--- config.mk ---
export PLATFORM = ihp-sg13g2
export DESIGN_NAME = perf_counter_bank
export DESIGN_NICKNAME = d
export VERILOG_FILES = /design/src/rtl/perf_counter_bank.sv
export SDC_FILE = /design/constraint.sdc
export NUM_CORES = 1
export LEC_CHECK = 0
export BUFFER_PORTS_ARGS = -buffer_cell sg13g2_buf_4
export CAP_MARGIN = 20
export CORE_MARGIN = 25
export CORE_UTILIZATION = 50
export DETAILED_ROUTE_END_ITERATION = 12
export GPL_TIMING_DRIVEN = 0
export PLACE_DENSITY = 0.75
export REMOVE_ABC_BUFFERS = 1
export SLEW_MARGIN = 30
export SYNTH_ARGS = -nofsm -noshare
export SYNTH_HDL_FRONTEND = slang
export SYNTH_HIERARCHICAL = 1
export SYNTH_SLANG_ARGS = --single-unit
--- constraint.sdc ---
create_clock -name clk -period 1.2 [get_ports clk]
set_input_delay 0.12 -clock clk [delete_from_list [all_inputs] [get_ports clk]]
set_output_delay 0.12 -clock clk [all_outputs]
set_load 0.01 [all_outputs]
--- src/rtl/perf_counter_bank.sv ---
// Performance counter bank: per-channel event counters with sticky overflow,
// an atomic snapshot into shadow registers and a registered shadow read port.

// One counter channel: live count, sticky overflow and its shadow copy.
module perf_counter_ch #(
    parameter int WIDTH    = 20,
    parameter bit SATURATE = 1'b0
) (
    input  logic             clk,
    input  logic             reset_n,
    input  logic             inc,
    input  logic             clear,
    input  logic             snap,
    output logic             ovf,
    output logic [WIDTH-1:0] shd_cnt,
    output logic             shd_ovf
);
    logic [WIDTH-1:0] cnt;

    // Live count update; a clear reloads with this cycle's event so it is never lost.
    // The shadow samples pre-update values, so this cycle's event stays only in live.
    always_ff @(posedge clk or negedge reset_n) begin
        if (!reset_n) begin
            cnt     <= '0;
            ovf     <= 1'b0;
            shd_cnt <= '0;
            shd_ovf <= 1'b0;
        end else begin
            if (snap) begin
                shd_cnt <= cnt;
                shd_ovf <= ovf;
            end
            if (clear) begin
                cnt <= {{(WIDTH-1){1'b0}}, inc};
                ovf <= 1'b0;
            end else if (inc) begin
                if (&cnt) begin
                    ovf <= 1'b1;
                    if (!SATURATE) cnt <= '0;
                end else begin
                    cnt <= cnt + WIDTH'(1);
                end
            end
        end
    end
endmodule

module perf_counter_bank #(
    parameter  int NUM_CH   = 3,
    parameter  int WIDTH    = 20,
    parameter  bit SATURATE = 1'b0,
    localparam int SEL_W    = (NUM_CH > 1) ? $clog2(NUM_CH) : 1
) (
    input  logic              clk,
    input  logic              reset_n,
    input  logic              enable,
    // per-channel event pulses (named "events": "event" is a reserved word)
    input  logic [NUM_CH-1:0] events,
    input  logic [NUM_CH-1:0] clr,
    input  logic              snap,
    input  logic              snap_clear,
    output logic              snap_done,
    input  logic              rd_en,
    input  logic [SEL_W-1:0]  rd_sel,
    output logic              rd_valid,
    output logic [WIDTH-1:0]  rd_data,
    output logic              rd_ovf,
    output logic [NUM_CH-1:0] ovf
);
    logic [NUM_CH-1:0]            inc;
    logic [NUM_CH-1:0]            clear;
    logic [NUM_CH-1:0][WIDTH-1:0] shd_cnt;
    logic [NUM_CH-1:0]            shd_ovf;
    logic [WIDTH-1:0]             sel_cnt;
    logic                         sel_ovf;

    assign inc   = {NUM_CH{enable}} & events;
    assign clear = clr | {NUM_CH{snap & snap_clear}};

    for (genvar i = 0; i < NUM_CH; i++) begin : g_ch
        perf_counter_ch #(.WIDTH(WIDTH), .SATURATE(SATURATE)) u_ch (
            .clk     (clk),
            .reset_n (reset_n),
            .inc     (inc[i]),
            .clear   (clear[i]),
            .snap    (snap),
            .ovf     (ovf[i]),
            .shd_cnt (shd_cnt[i]),
            .shd_ovf (shd_ovf[i])
        );
    end

    // Shadow select; an index past the last channel reads as zero.
    always_comb begin
        sel_cnt = '0;
        sel_ovf = 1'b0;
        for (int i = 0; i < NUM_CH; i++) begin
            if (rd_sel == SEL_W'(i)) begin
                sel_cnt = shd_cnt[i];
                sel_ovf = shd_ovf[i];
            end
        end
    end

    // Registered read port; data holds between reads.
    always_ff @(posedge clk or negedge reset_n) begin
        if (!reset_n) begin
            rd_valid <= 1'b0;
            rd_data  <= '0;
            rd_ovf   <= 1'b0;
        end else begin
            rd_valid <= rd_en;
            if (rd_en) begin
                rd_data <= sel_cnt;
                rd_ovf  <= sel_ovf;
            end
        end
    end

    // One done pulse per snapshot request.
    always_ff @(posedge clk or negedge reset_n) begin
        if (!reset_n) snap_done <= 1'b0;
        else          snap_done <= snap;
    end
endmodule

==> results.py, run 1 <==
metrics = {
    "finish": {
        "syn_to_final_growth_pct": 20.1,
        "nNetsFinal": 766,
        "num_antenna_cells": 0,
        "layout.cells.most_common": "dfrbpq_1",
        "mostFrequentLayoutCells": "140 x dfrbpq_1, 79 x buf_1, 66 x mux2_1, 45 x buf_4, 42 x a21oi_1",
        "drive_gt1_frac": 0.176,
    },
    "worst_setup_path": {
        "r2r_cells": 5,
        "required_ns": 1.45,
        "cp_max_fo": 6,
        "worstSetupPathType": "reg -> reg",
        "r2r-start": "g_ch[0].u_ch/cnt[3]",
        "cp-start-kind": "flop",
        "crit_path_end_kind": "flop",
        "arrival_ns": 1.42,
        "r2r_slack_ns": 0.03,
        "worst_r2r_endpoint": "g_ch[0].u_ch/cnt[19]",
    },
    "power_and_ir_drop": {
        "p_leak_nw": 710,
        "ir_drop_mv": 12.9,
        "power_density_nw_per_um2": 858,
    },
    "cts": {
        "clock_latency_ns": 0.37,
        "htree_num_levels": 5,
        "clockBufferDepth": 3,
        "cts.hold.buffers_added": 0,
        "clk_pin_slew_worst_paths_ns": 0.02,
        "cts.root.buffer_cell": "buf_8",
        "cts_tree": "built",
        "cts_buffers": 49,
        "cts_sinks": 149,
    },
    "grt": {
        "grt_use_total": 0.0682,
        "antenna_found_initial": 0,
        "grt_max_degree": 17,
        "gr-total-overflow": 0,
        "grt_pass1_vias": 5129,
        "grt_pass1_wl_mm": 33.9,
    },
    "synth": {
        "synth_comb_area_leader": "simple AND/OR/NAND/NOR gates",
        "netlist_area_um2": 12400,
        "yosys.area_share.simple": 0.150,
        "yosys_register_bits": 149,
        "muxShareOfSynthArea": 0.0963,
        "synth.distinct_cells": 26,
        "synth_seq_area_share": 0.587,
        "synth-xor-area-share": 0.0455,
        "ys_warn_count": 6,
        "synth_cells": 601,
        "synth.avg_cell_area_um2": 20.7,
        "synth_compound_area_frac": 0.0774,
    },
    "timing": {
        "setup_viol": 0,
        "drv_fanout": 1,
        "skew_ns": 0.00941,
        "tightestPinTransition_ns": 0.261,
        "hold_viol_final": 0,
        "hold_slack_ns": 0.0229,
        "fin_ws_ns": 0.0319,
        "slew-limit-headroom": 0.896,
        "slew_viol_final": 0,
        "period_needed_ns": 1.17,
        "period_share": 0.973,
        "fmax_mhz": 856,
    },
    "detailed_routing": {
        "drt-metal2-wl_mm": 12.6,
        "metal3_wirelength_mm": 8.45,
        "drt-vias-per-instance": 6.74,
        "routed_wl_mm": 22.1,
        "drc": 0,
        "drtAntennaViolNets": 0,
        "drtPass1Iterations": 4,
        "route.metal4.wl_mm": 1.04,
        "first_iter_violations": 383,
        "num_vias": 5132,
        "routedWlPerCell_um": 29.0,
    },
    "floorplanning": {
        "rows": 41,
        "core_region_area_um2": 24300,
        "io_pins": 40,
        "die_area_um2": 43100,
        "nWellTaps": 0,
        "start_util": 0.511,
        "fp.dieW_um": 208,
        "die_h_um": 208,
    },
    "placement": {
        "place_congestion": 0.490,
        "dp_slack_ns": -0.568,
        "port_buffers": 39,
        "dp_hpwl_mm": 15.1,
    },
    "hold_path": {
        "hp-class": "in -> reg",
        "holdPathStages": 3,
        "hold_start": "events[0]",
        "min_to": "g_ch[0].u_ch/cnt[0]",
    },
    "outcome": {
        "run_status": "finished, violations left",
        "violations": "fanout limit",
    },
    "flow_run": {
        "drv_cap": 0,
    },
}
==> routing by layer <==
metal,vias to the layer above,part of all wire,GRT usage
Metal2,2424,0.57,0.188
Metal5,-,0.000091,0
Metal4,2,0.047,0.00279
Metal1,2538,-,-
Metal3,168,0.38,0.0932
==> synth_stat cells, drive strengths merged <==
cell type	number	area [um^2]
or3	6	76.2
nand3	18	163
nand2	19	138
dfrbpq	149	7300
a22oi	21	228
nor2b	25	230
xnor2	9	131
inv	13	70.8
buf	37	470
nand2b	7	63.5
and4	12	180
nand3b	6	76.2
and2	36	327
mux2	66	1200
o21ai	39	354
xor2	30	435
nor4	3	65.3
and3	3	38.1
a21oi	42	381
nor2	39	283
nand4	21	229
==> through the flow <==
| stage | utilization | std cells | setup TNS (ns) | area [um^2] | total power [W] |
|---|---|---|---|---|---|
| finish | 0.614 | 761 | 0 | 14900 | 0.0128 |
| global route | 0.614 | 761 | -0.0199 | 14900 | 0.0131 |
| CTS | 0.607 | 744 | 0 | 14800 | 0.0129 |
| detailed placement | 0.536 | 673 | -27.26 | 13000 | 0.00719 |
| global placement | 0.515 | 603 | -23.54 | 12500 | 0.00713 |
| floorplan | - | 564 | -0.146 | 12000 | 0.00696 |
==> power breakdown <==
part	internal (W)	switching [W]
sequential	0.00678	0.0000209
combinational	0.000137	0.000202
clock	0.00397	0.00170
total	0.0109	0.00193
==> repair_timing <==
action | in CTS | in global routing
setup buffers | 11 | 19
setup endpoints to repair | 55 | 19
gates resized for setup | 20 | 15
pin swaps | 6 | 9
==> how the worst max path moves through the flow <==
stage / cells after the start / end / from
3_3_place_gp: 5 / g_ch[1].u_ch/cnt[0] / snap
6_report: 5 / g_ch[0].u_ch/cnt[19] / g_ch[0].u_ch/cnt[3]
4_1_cts: 4 / g_ch[1].u_ch/cnt[18] / g_ch[1].u_ch/cnt[3]
3_5_place_dp: 10 / g_ch[2].u_ch/cnt[0] / snap
2_1_floorplan: 5 / g_ch[0].u_ch/cnt[19] / events[0]
5_1_grt: 6 / g_ch[1].u_ch/cnt[14] / g_ch[1].u_ch/cnt[4]
==> flip-flops by register name, indices dropped and copies added, names as in the netlist <==
| name | count |
|---|---|
| g_ch.u_ch/cnt | 60 |
| g_ch.u_ch/ovf | 3 |
| g_ch.u_ch/shd_cnt | 60 |
| g_ch.u_ch/shd_ovf | 3 |
| rd_data | 20 |
| rd_ovf | 1 |
| rd_valid | 1 |
| snap_done | 1 |
==> worst max-delay path: stages, from the launching register on <==
cell,delay [ns]
dfrbpq_1,0.25
and4_2,0.26
nand4_1,0.13
buf_4,0.11
nor4_2,0.12
mux2_1,0.19
==> area by class of cell <==
| cell class | instances | area (um^2) |
|---|---|---|
| inverters | 13 | 70.8 |
| flip-flops and latches | 149 | 7320 |
| multi-input cells | 402 | 4620 |
| fillers | 1110 | 9390 |
| clock inverters | 11 | 59.9 |
| clock buffers | 49 | 1500 |
| repair buffers | 137 | 1370 |
==> kinds of logic (layout without fill, tap and decap cells) <==
kind of cell           after synthesis  count (layout)
buffers and inverters               50             210
XOR/XNOR                            39              39
AO/OA/AOI/OAI                      102             102
AND/OR/NAND/NOR                    195             195
multiplexers                        66              66
flip-flops                         149             149
No activity file was read; power rests on OpenSTA's default activity.
==> run 2: changes to the inputs <==
Settings changed: CORE_ASPECT_RATIO from default to 1.75.
==> run 2 against run 1 <==
Against the previous run: the flow still finishes with violations (fanout limit); via count increased by 0.58%; critical path depth increased by 4; register-to-register slack about the same; wire length increased by 3.2%.
==> results.py, run 2 (synthesis results as in run 1) <==
metrics = {
    "timing": {
        "setup_tns_ns": 0,
        "rsz0062_at_grt": "true",
        "drv_fanout": 1,
        "tightestPinTransition_ns": 0.318,
        "period_needed_ns": 1.19,
        "fmax_mhz": 840,
        "period_share": 0.992,
        "fin_ws_ns": 0.00963,
        "hold_viol_final": 0,
        "slew-limit-headroom": 0.873,
        "skew_ns": 0.00771,
        "setup_viol": 0,
        "slew_viol_final": 0,
    },
    "floorplanning": {
        "fp.dieW_um": 169,
        "start_util": 0.514,
        "die_h_um": 259,
        "die_area_um2": 43800,
        "io_pins": 40,
        "rows": 54,
        "core_region_area_um2": 24200,
        "nWellTaps": 0,
    },
    "worst_setup_path": {
        "r2r_cells": 8,
        "crit_path_end_kind": "flop",
        "worst_r2r_endpoint": "g_ch[2].u_ch/cnt[13]",
        "r2r_slack_ns": 0.02,
        "cp-start-kind": "input pin",
        "critical_path.startpoint": "snap",
        "worstSetupPathType": "in -> reg",
        "required_ns": 1.44,
        "arrival_ns": 1.43,
        "r2r-start": "g_ch[2].u_ch/cnt[0]",
        "cp_max_fo": 8,
    },
    "finish": {
        "layoutNonFillerInstCount": 779,
        "syn_to_final_growth_pct": 21.9,
        "num_antenna_cells": 0,
        "nNetsFinal": 784,
        "nFillCells": 1089,
        "drive_gt1_frac": 0.185,
        "layout.cells.most_common": "dfrbpq_1",
        "post-route-util": 0.626,
        "top_regs": "g_ch.u_ch/cnt x60, g_ch.u_ch/shd_cnt x60, rd_data x20",
        "mostFrequentLayoutCells": "133 x dfrbpq_1, 92 x buf_1, 66 x mux2_1, 45 x buf_4, 42 x a21oi_1",
    },
    "cts": {
        "clk_pin_slew_worst_paths_ns": 0.02,
        "clock_latency_ns": 0.36,
        "clockBufferDepth": 3,
        "cts_sinks": 149,
        "cts.root.buffer_cell": "buf_8",
        "htree_num_levels": 5,
        "cts_tree": "built",
        "cts.hold.buffers_added": 0,
        "cts_buffers": 49,
    },
    "detailed_routing": {
        "drt-vias-per-instance": 6.63,
        "drc": 0,
        "routed_wl_mm": 22.8,
        "num_vias": 5162,
        "drtAntennaViolNets": 0,
        "drtPass1Iterations": 4,
        "first_iter_violations": 286,
        "routedWlPerCell_um": 29.2,
    },
    "outcome": {
        "run_status": "finished, violations left",
        "violations": "fanout limit",
    },
    "placement": {
        "dp_slack_ns": -0.599,
        "place_congestion": 0.483,
        "numPlacedInstances": 671,
        "port_buffers": 39,
        "dp_hpwl_mm": 16.0,
    },
    "grt": {
        "antenna_found_initial": 0,
        "grt_pass1_vias": 4986,
        "grt_pass1_wl_mm": 34.9,
        "grt_use_total": 0.0701,
        "grt_max_degree": 17,
        "gr-total-overflow": 0,
    },
    "hold_path": {
        "hp-class": "in -> reg",
        "holdPathStages": 3,
        "min_to": "g_ch[0].u_ch/cnt[0]",
        "hold_start": "events[0]",
    },
    "power_and_ir_drop": {
        "p_leak_nw": 694,
        "ir_drop_mv": 23.4,
        "power_density_nw_per_um2": 848,
    },
    "flow_run": {
        "drv_cap": 0,
    },
}
==> run 2: timing repair <==
item,4_1_cts,5_1_grt
gates resized for setup,27,22
gates cloned,0,0
setup endpoints to repair,54,33
setup buffers,13,38
pin swaps,5,17
==> run 2: cell type report <==
| type | instances | area (um^2) | area share |
|---|---|---|---|
| Clock buffer | 49 | 1500 | 0.0992 |
| Clock inverter | 11 | 59.9 | 0.00395 |
| Inverter | 13 | 70.8 | 0.00467 |
| Multi-Input combinational cell | 402 | 4610 | 0.304 |
| Sequential cell | 149 | 7330 | 0.484 |
| Timing Repair Buffer | 155 | 1590 | 0.105 |
==> run 2: report_power, final <==
part / total [W] / switching, W / internal (W)
clock: 0.00569 / 0.00171 / 0.00397
combinational: 0.000360 / 0.000215 / 0.000144
sequential: 0.00680 / 0.0000194 / 0.00678
total: 0.0129 / 0.00195 / 0.0109
==> run 2: through the flow <==
| stage | hold slack [ns] | instance area [um^2] | power (W) |
|---|---|---|---|
| after global placement | 0.299 | 12500 | 0.00714 |
| after global routing | 0.0237 | 15200 | 0.0132 |
| final | 0.0319 | 15200 | 0.0129 |
| after detailed placement | 0.308 | 13000 | 0.00719 |
| after floorplan | 0.152 | 12000 | 0.00696 |
| after CTS | 0.00225 | 14800 | 0.0129 |
==> run 2: worst max-delay path: stages <==
cell      delay [ns]
buf_4           0.06
buf_1           0.12
buf_1           0.14
buf_2           0.16
nand2_1         0.10
nand2b_1        0.29
buf_2           0.22
nand2b_1        0.12
xnor2_1         0.10
==> run 2: worst max-delay path by stage <==
stage | end | slack (ns) | depth (start not counted)
after floorplan | g_ch[0].u_ch/cnt[19] | -0.05 | 5
after global placement | g_ch[2].u_ch/cnt[0] | -0.41 | 5
after detailed placement | g_ch[2].u_ch/cnt[0] | -0.60 | 10
after CTS | g_ch[0].u_ch/cnt[18] | 0.002 | 5
after global routing | g_ch[1].u_ch/cnt[0] | -0.09 | 9
final | g_ch[1].u_ch/cnt[0] | 0.01 | 9
==> run 2: metal layers <==
metal	wire [um]	global-route usage	part of all wire
Metal5	0	0	0
Metal4	1360	0.00486	0.060
Metal3	8160	0.0867	0.36
Metal2	13200	0.203	0.58
==> run 3: changes to the inputs <==
Settings changed: CORE_ASPECT_RATIO 1.75 to default, CORE_UTILIZATION 50 to 32, PLACE_DENSITY 0.75 to 0.53.
==> run 3 against run 2 <==
Against the previous run: sequential share of layout area up 0.37 points; critical path type is now reg -> reg; the flow still finishes with violations (fanout limit); final area down 0.84%; die area up 40%; final cell count down 1.3%; sequential power about the same; count of clock-buffer cells in the layout unchanged; critical path depth down 3.
==> results.py, run 3 (synthesis results as in run 1) <==
metrics = {
    "outcome": {
        "run_status": "finished, violations left",
        "violations": "fanout limit",
    },
    "placement": {
        "port_buffers": 39,
        "dp_hpwl_mm": 16.6,
        "place_congestion": 0.471,
        "numPlacedInstances": 669,
    },
    "detailed_routing": {
        "num_vias": 4966,
        "routedWlPerCell_um": 29.7,
        "drt-vias-per-instance": 6.46,
        "routed.top_layer": "Metal4",
        "drtPass1Iterations": 4,
        "route.metal4.wl_um": 947,
        "drc": 0,
        "drtAntennaViolNets": 0,
        "drt-metal2-wl_mm": 13.0,
        "first_iter_violations": 222,
        "routed_wl_mm": 22.9,
        "metal3_wirelength_mm": 8.94,
    },
    "finish": {
        "layout.cells.most_common": "dfrbpq_1",
        "post-route-util": 0.397,
        "layoutNonFillerInstCount": 769,
        "syn_to_final_growth_pct": 20.8,
        "nNetsFinal": 774,
        "mostFrequentLayoutCells": "136 x dfrbpq_1, 87 x buf_1, 66 x mux2_1, 43 x buf_4, 42 x a21oi_1",
        "drive_gt1_frac": 0.178,
        "top_regs": "g_ch.u_ch/cnt x60, g_ch.u_ch/shd_cnt x60, rd_data x20",
        "num_antenna_cells": 0,
    },
    "timing": {
        "hold_viol_final": 0,
        "fmax_mhz": 860,
        "skew_ns": 0.00442,
        "hold_slack_ns": 0.0376,
        "tightestPinTransition_ns": 0.264,
        "setup_viol": 0,
        "slew-limit-headroom": 0.895,
        "rsz0062_at_grt": "true",
        "slew_viol_final": 0,
        "drv_fanout": 1,
        "period_needed_ns": 1.16,
        "period_share": 0.969,
    },
    "worst_setup_path": {
        "crit_path_end_kind": "flop",
        "r2r_slack_ns": 0.04,
        "cp-start-kind": "flop",
        "required_ns": 1.44,
        "worstSetupPathType": "reg -> reg",
        "arrival_ns": 1.41,
        "r2r-start": "g_ch[2].u_ch/cnt[0]",
        "r2r_cells": 6,
        "critical_path.startpoint": "g_ch[2].u_ch/cnt[0]",
        "cp_max_fo": 7,
    },
    "power_and_ir_drop": {
        "total_power_w": 0.0128,
        "ir_drop_mv": 13.0,
        "power_density_nw_per_um2": 854,
        "p_int_w": 0.0109,
        "p_seq_frac": 0.530,
        "p_comb_frac": 0.028,
        "switching_power_w": 0.00193,
        "p_sw_frac": 0.151,
        "p_clk_frac": 0.442,
        "p_leak_nw": 1540,
    },
    "floorplanning": {
        "die_h_um": 247,
        "nWellTaps": 0,
        "die_area_um2": 61100,
        "fp.dieW_um": 247,
        "io_pins": 40,
        "core_region_area_um2": 37800,
        "rows": 51,
        "start_util": 0.329,
    },
    "grt": {
        "grt_use_total": 0.0495,
        "grt_max_degree": 17,
        "antenna_found_initial": 0,
        "gr-total-overflow": 0,
        "grt_pass1_wl_mm": 35.5,
        "grt_pass1_vias": 5202,
    },
    "hold_path": {
        "hp-class": "in -> reg",
        "holdPathStages": 3,
        "hold_start": "events[0]",
    },
    "cts": {
        "clockBufferDepth": 3,
        "htree_num_levels": 5,
        "cts.root.buffer_cell": "buf_8",
        "clk_pin_slew_worst_paths_ns": 0.03,
        "cts_sinks": 149,
        "cts_buffers": 49,
        "cts_tree": "built",
        "clock_latency_ns": 0.36,
    },
    "flow_run": {
        "drv_cap": 0,
    },
}
[run 3: cell count changes in the layout (fill, tap and decap cells not counted)]
| cell | previous run | this run |
|---|---|---|
| buf_4 | 45 | 43 |
| dfrbpq_2 | 16 | 13 |
| dfrbpq_1 | 133 | 136 |
| buf_2 | 11 | 10 |
| dlygate4sd3_1 | 0 | 2 |
| nand2b_2 | 0 | 2 |
| buf_1 | 92 | 87 |
| buf_8 | 40 | 36 |
| nand2b_1 | 7 | 5 |
| nand2_1 | 19 | 18 |
| nand2_2 | 0 | 1 |
[run 3: worst paths after layout]
check | to
setup / recovery | g_ch[2].u_ch/cnt[19]
max in group asynchronous | g_ch[1].u_ch/cnt[18]
setup reg to reg | g_ch[2].u_ch/cnt[19]
hold / removal | g_ch[0].u_ch/cnt[0]
hold reg to reg | g_ch[0].u_ch/shd_cnt[10]
min in group asynchronous | g_ch[2].u_ch/shd_cnt[12]
[run 3: area by class of cell]
type                            instances  area (um^2)
Fill cell                            2233        22800
Sequential cell                       149         7320
Clock inverter                         11         59.9
Inverter                               13         70.8
Clock buffer                           49         1500
Multi-Input combinational cell        402         4620
Timing Repair Buffer                  145         1450
[run 3: power groups by stage]
stage          clock, W  combinational (W)  sequential (W)
3_5_place_dp          0           0.000345         0.00685
2_1_floorplan         0           0.000113         0.00685
4_1_cts         0.00574           0.000353         0.00680
3_3_place_gp          0           0.000283         0.00686
5_1_grt         0.00597           0.000388         0.00680
6_report        0.00568           0.000354         0.00680
[run 3: worst max-delay path: stages, from the launching register on]
cell,delay (ns)
dfrbpq_2,0.20
and4_2,0.21
buf_8,0.09
nand4_1,0.11
buf_4,0.12
nor4_2,0.12
mux2_1,0.19
[run 3: stage by stage]
| stage | setup WS, ns | setup TNS [ns] | instance area (um^2) |
|---|---|---|---|
| after floorplan | -0.0488 | -0.146 | 12000 |
| after global placement | -0.453 | -34.88 | 12500 |
| after detailed placement | -0.530 | -24.90 | 13000 |
| after CTS | 0.00758 | 0 | 14800 |
| after global routing | -0.0301 | -0.0803 | 15000 |
| final | 0.0377 | 0 | 15000 |
[run 3: repair_timing]
item | in CTS | in global routing
pin swaps | 7 | 14
gates resized for setup | 18 | 21
hold endpoints to repair | 2 | 0
setup buffers | 10 | 30
hold buffers | 2 | 0
endpoints found under the setup margin | 24 | 22
[run 3: routing by layer]
layer,vias to the layer above,global-route usage
Metal3,121,0.0702
Metal1,2552,-
Metal4,0,0.00253
Metal2,2293,0.132
Metal5,-,0
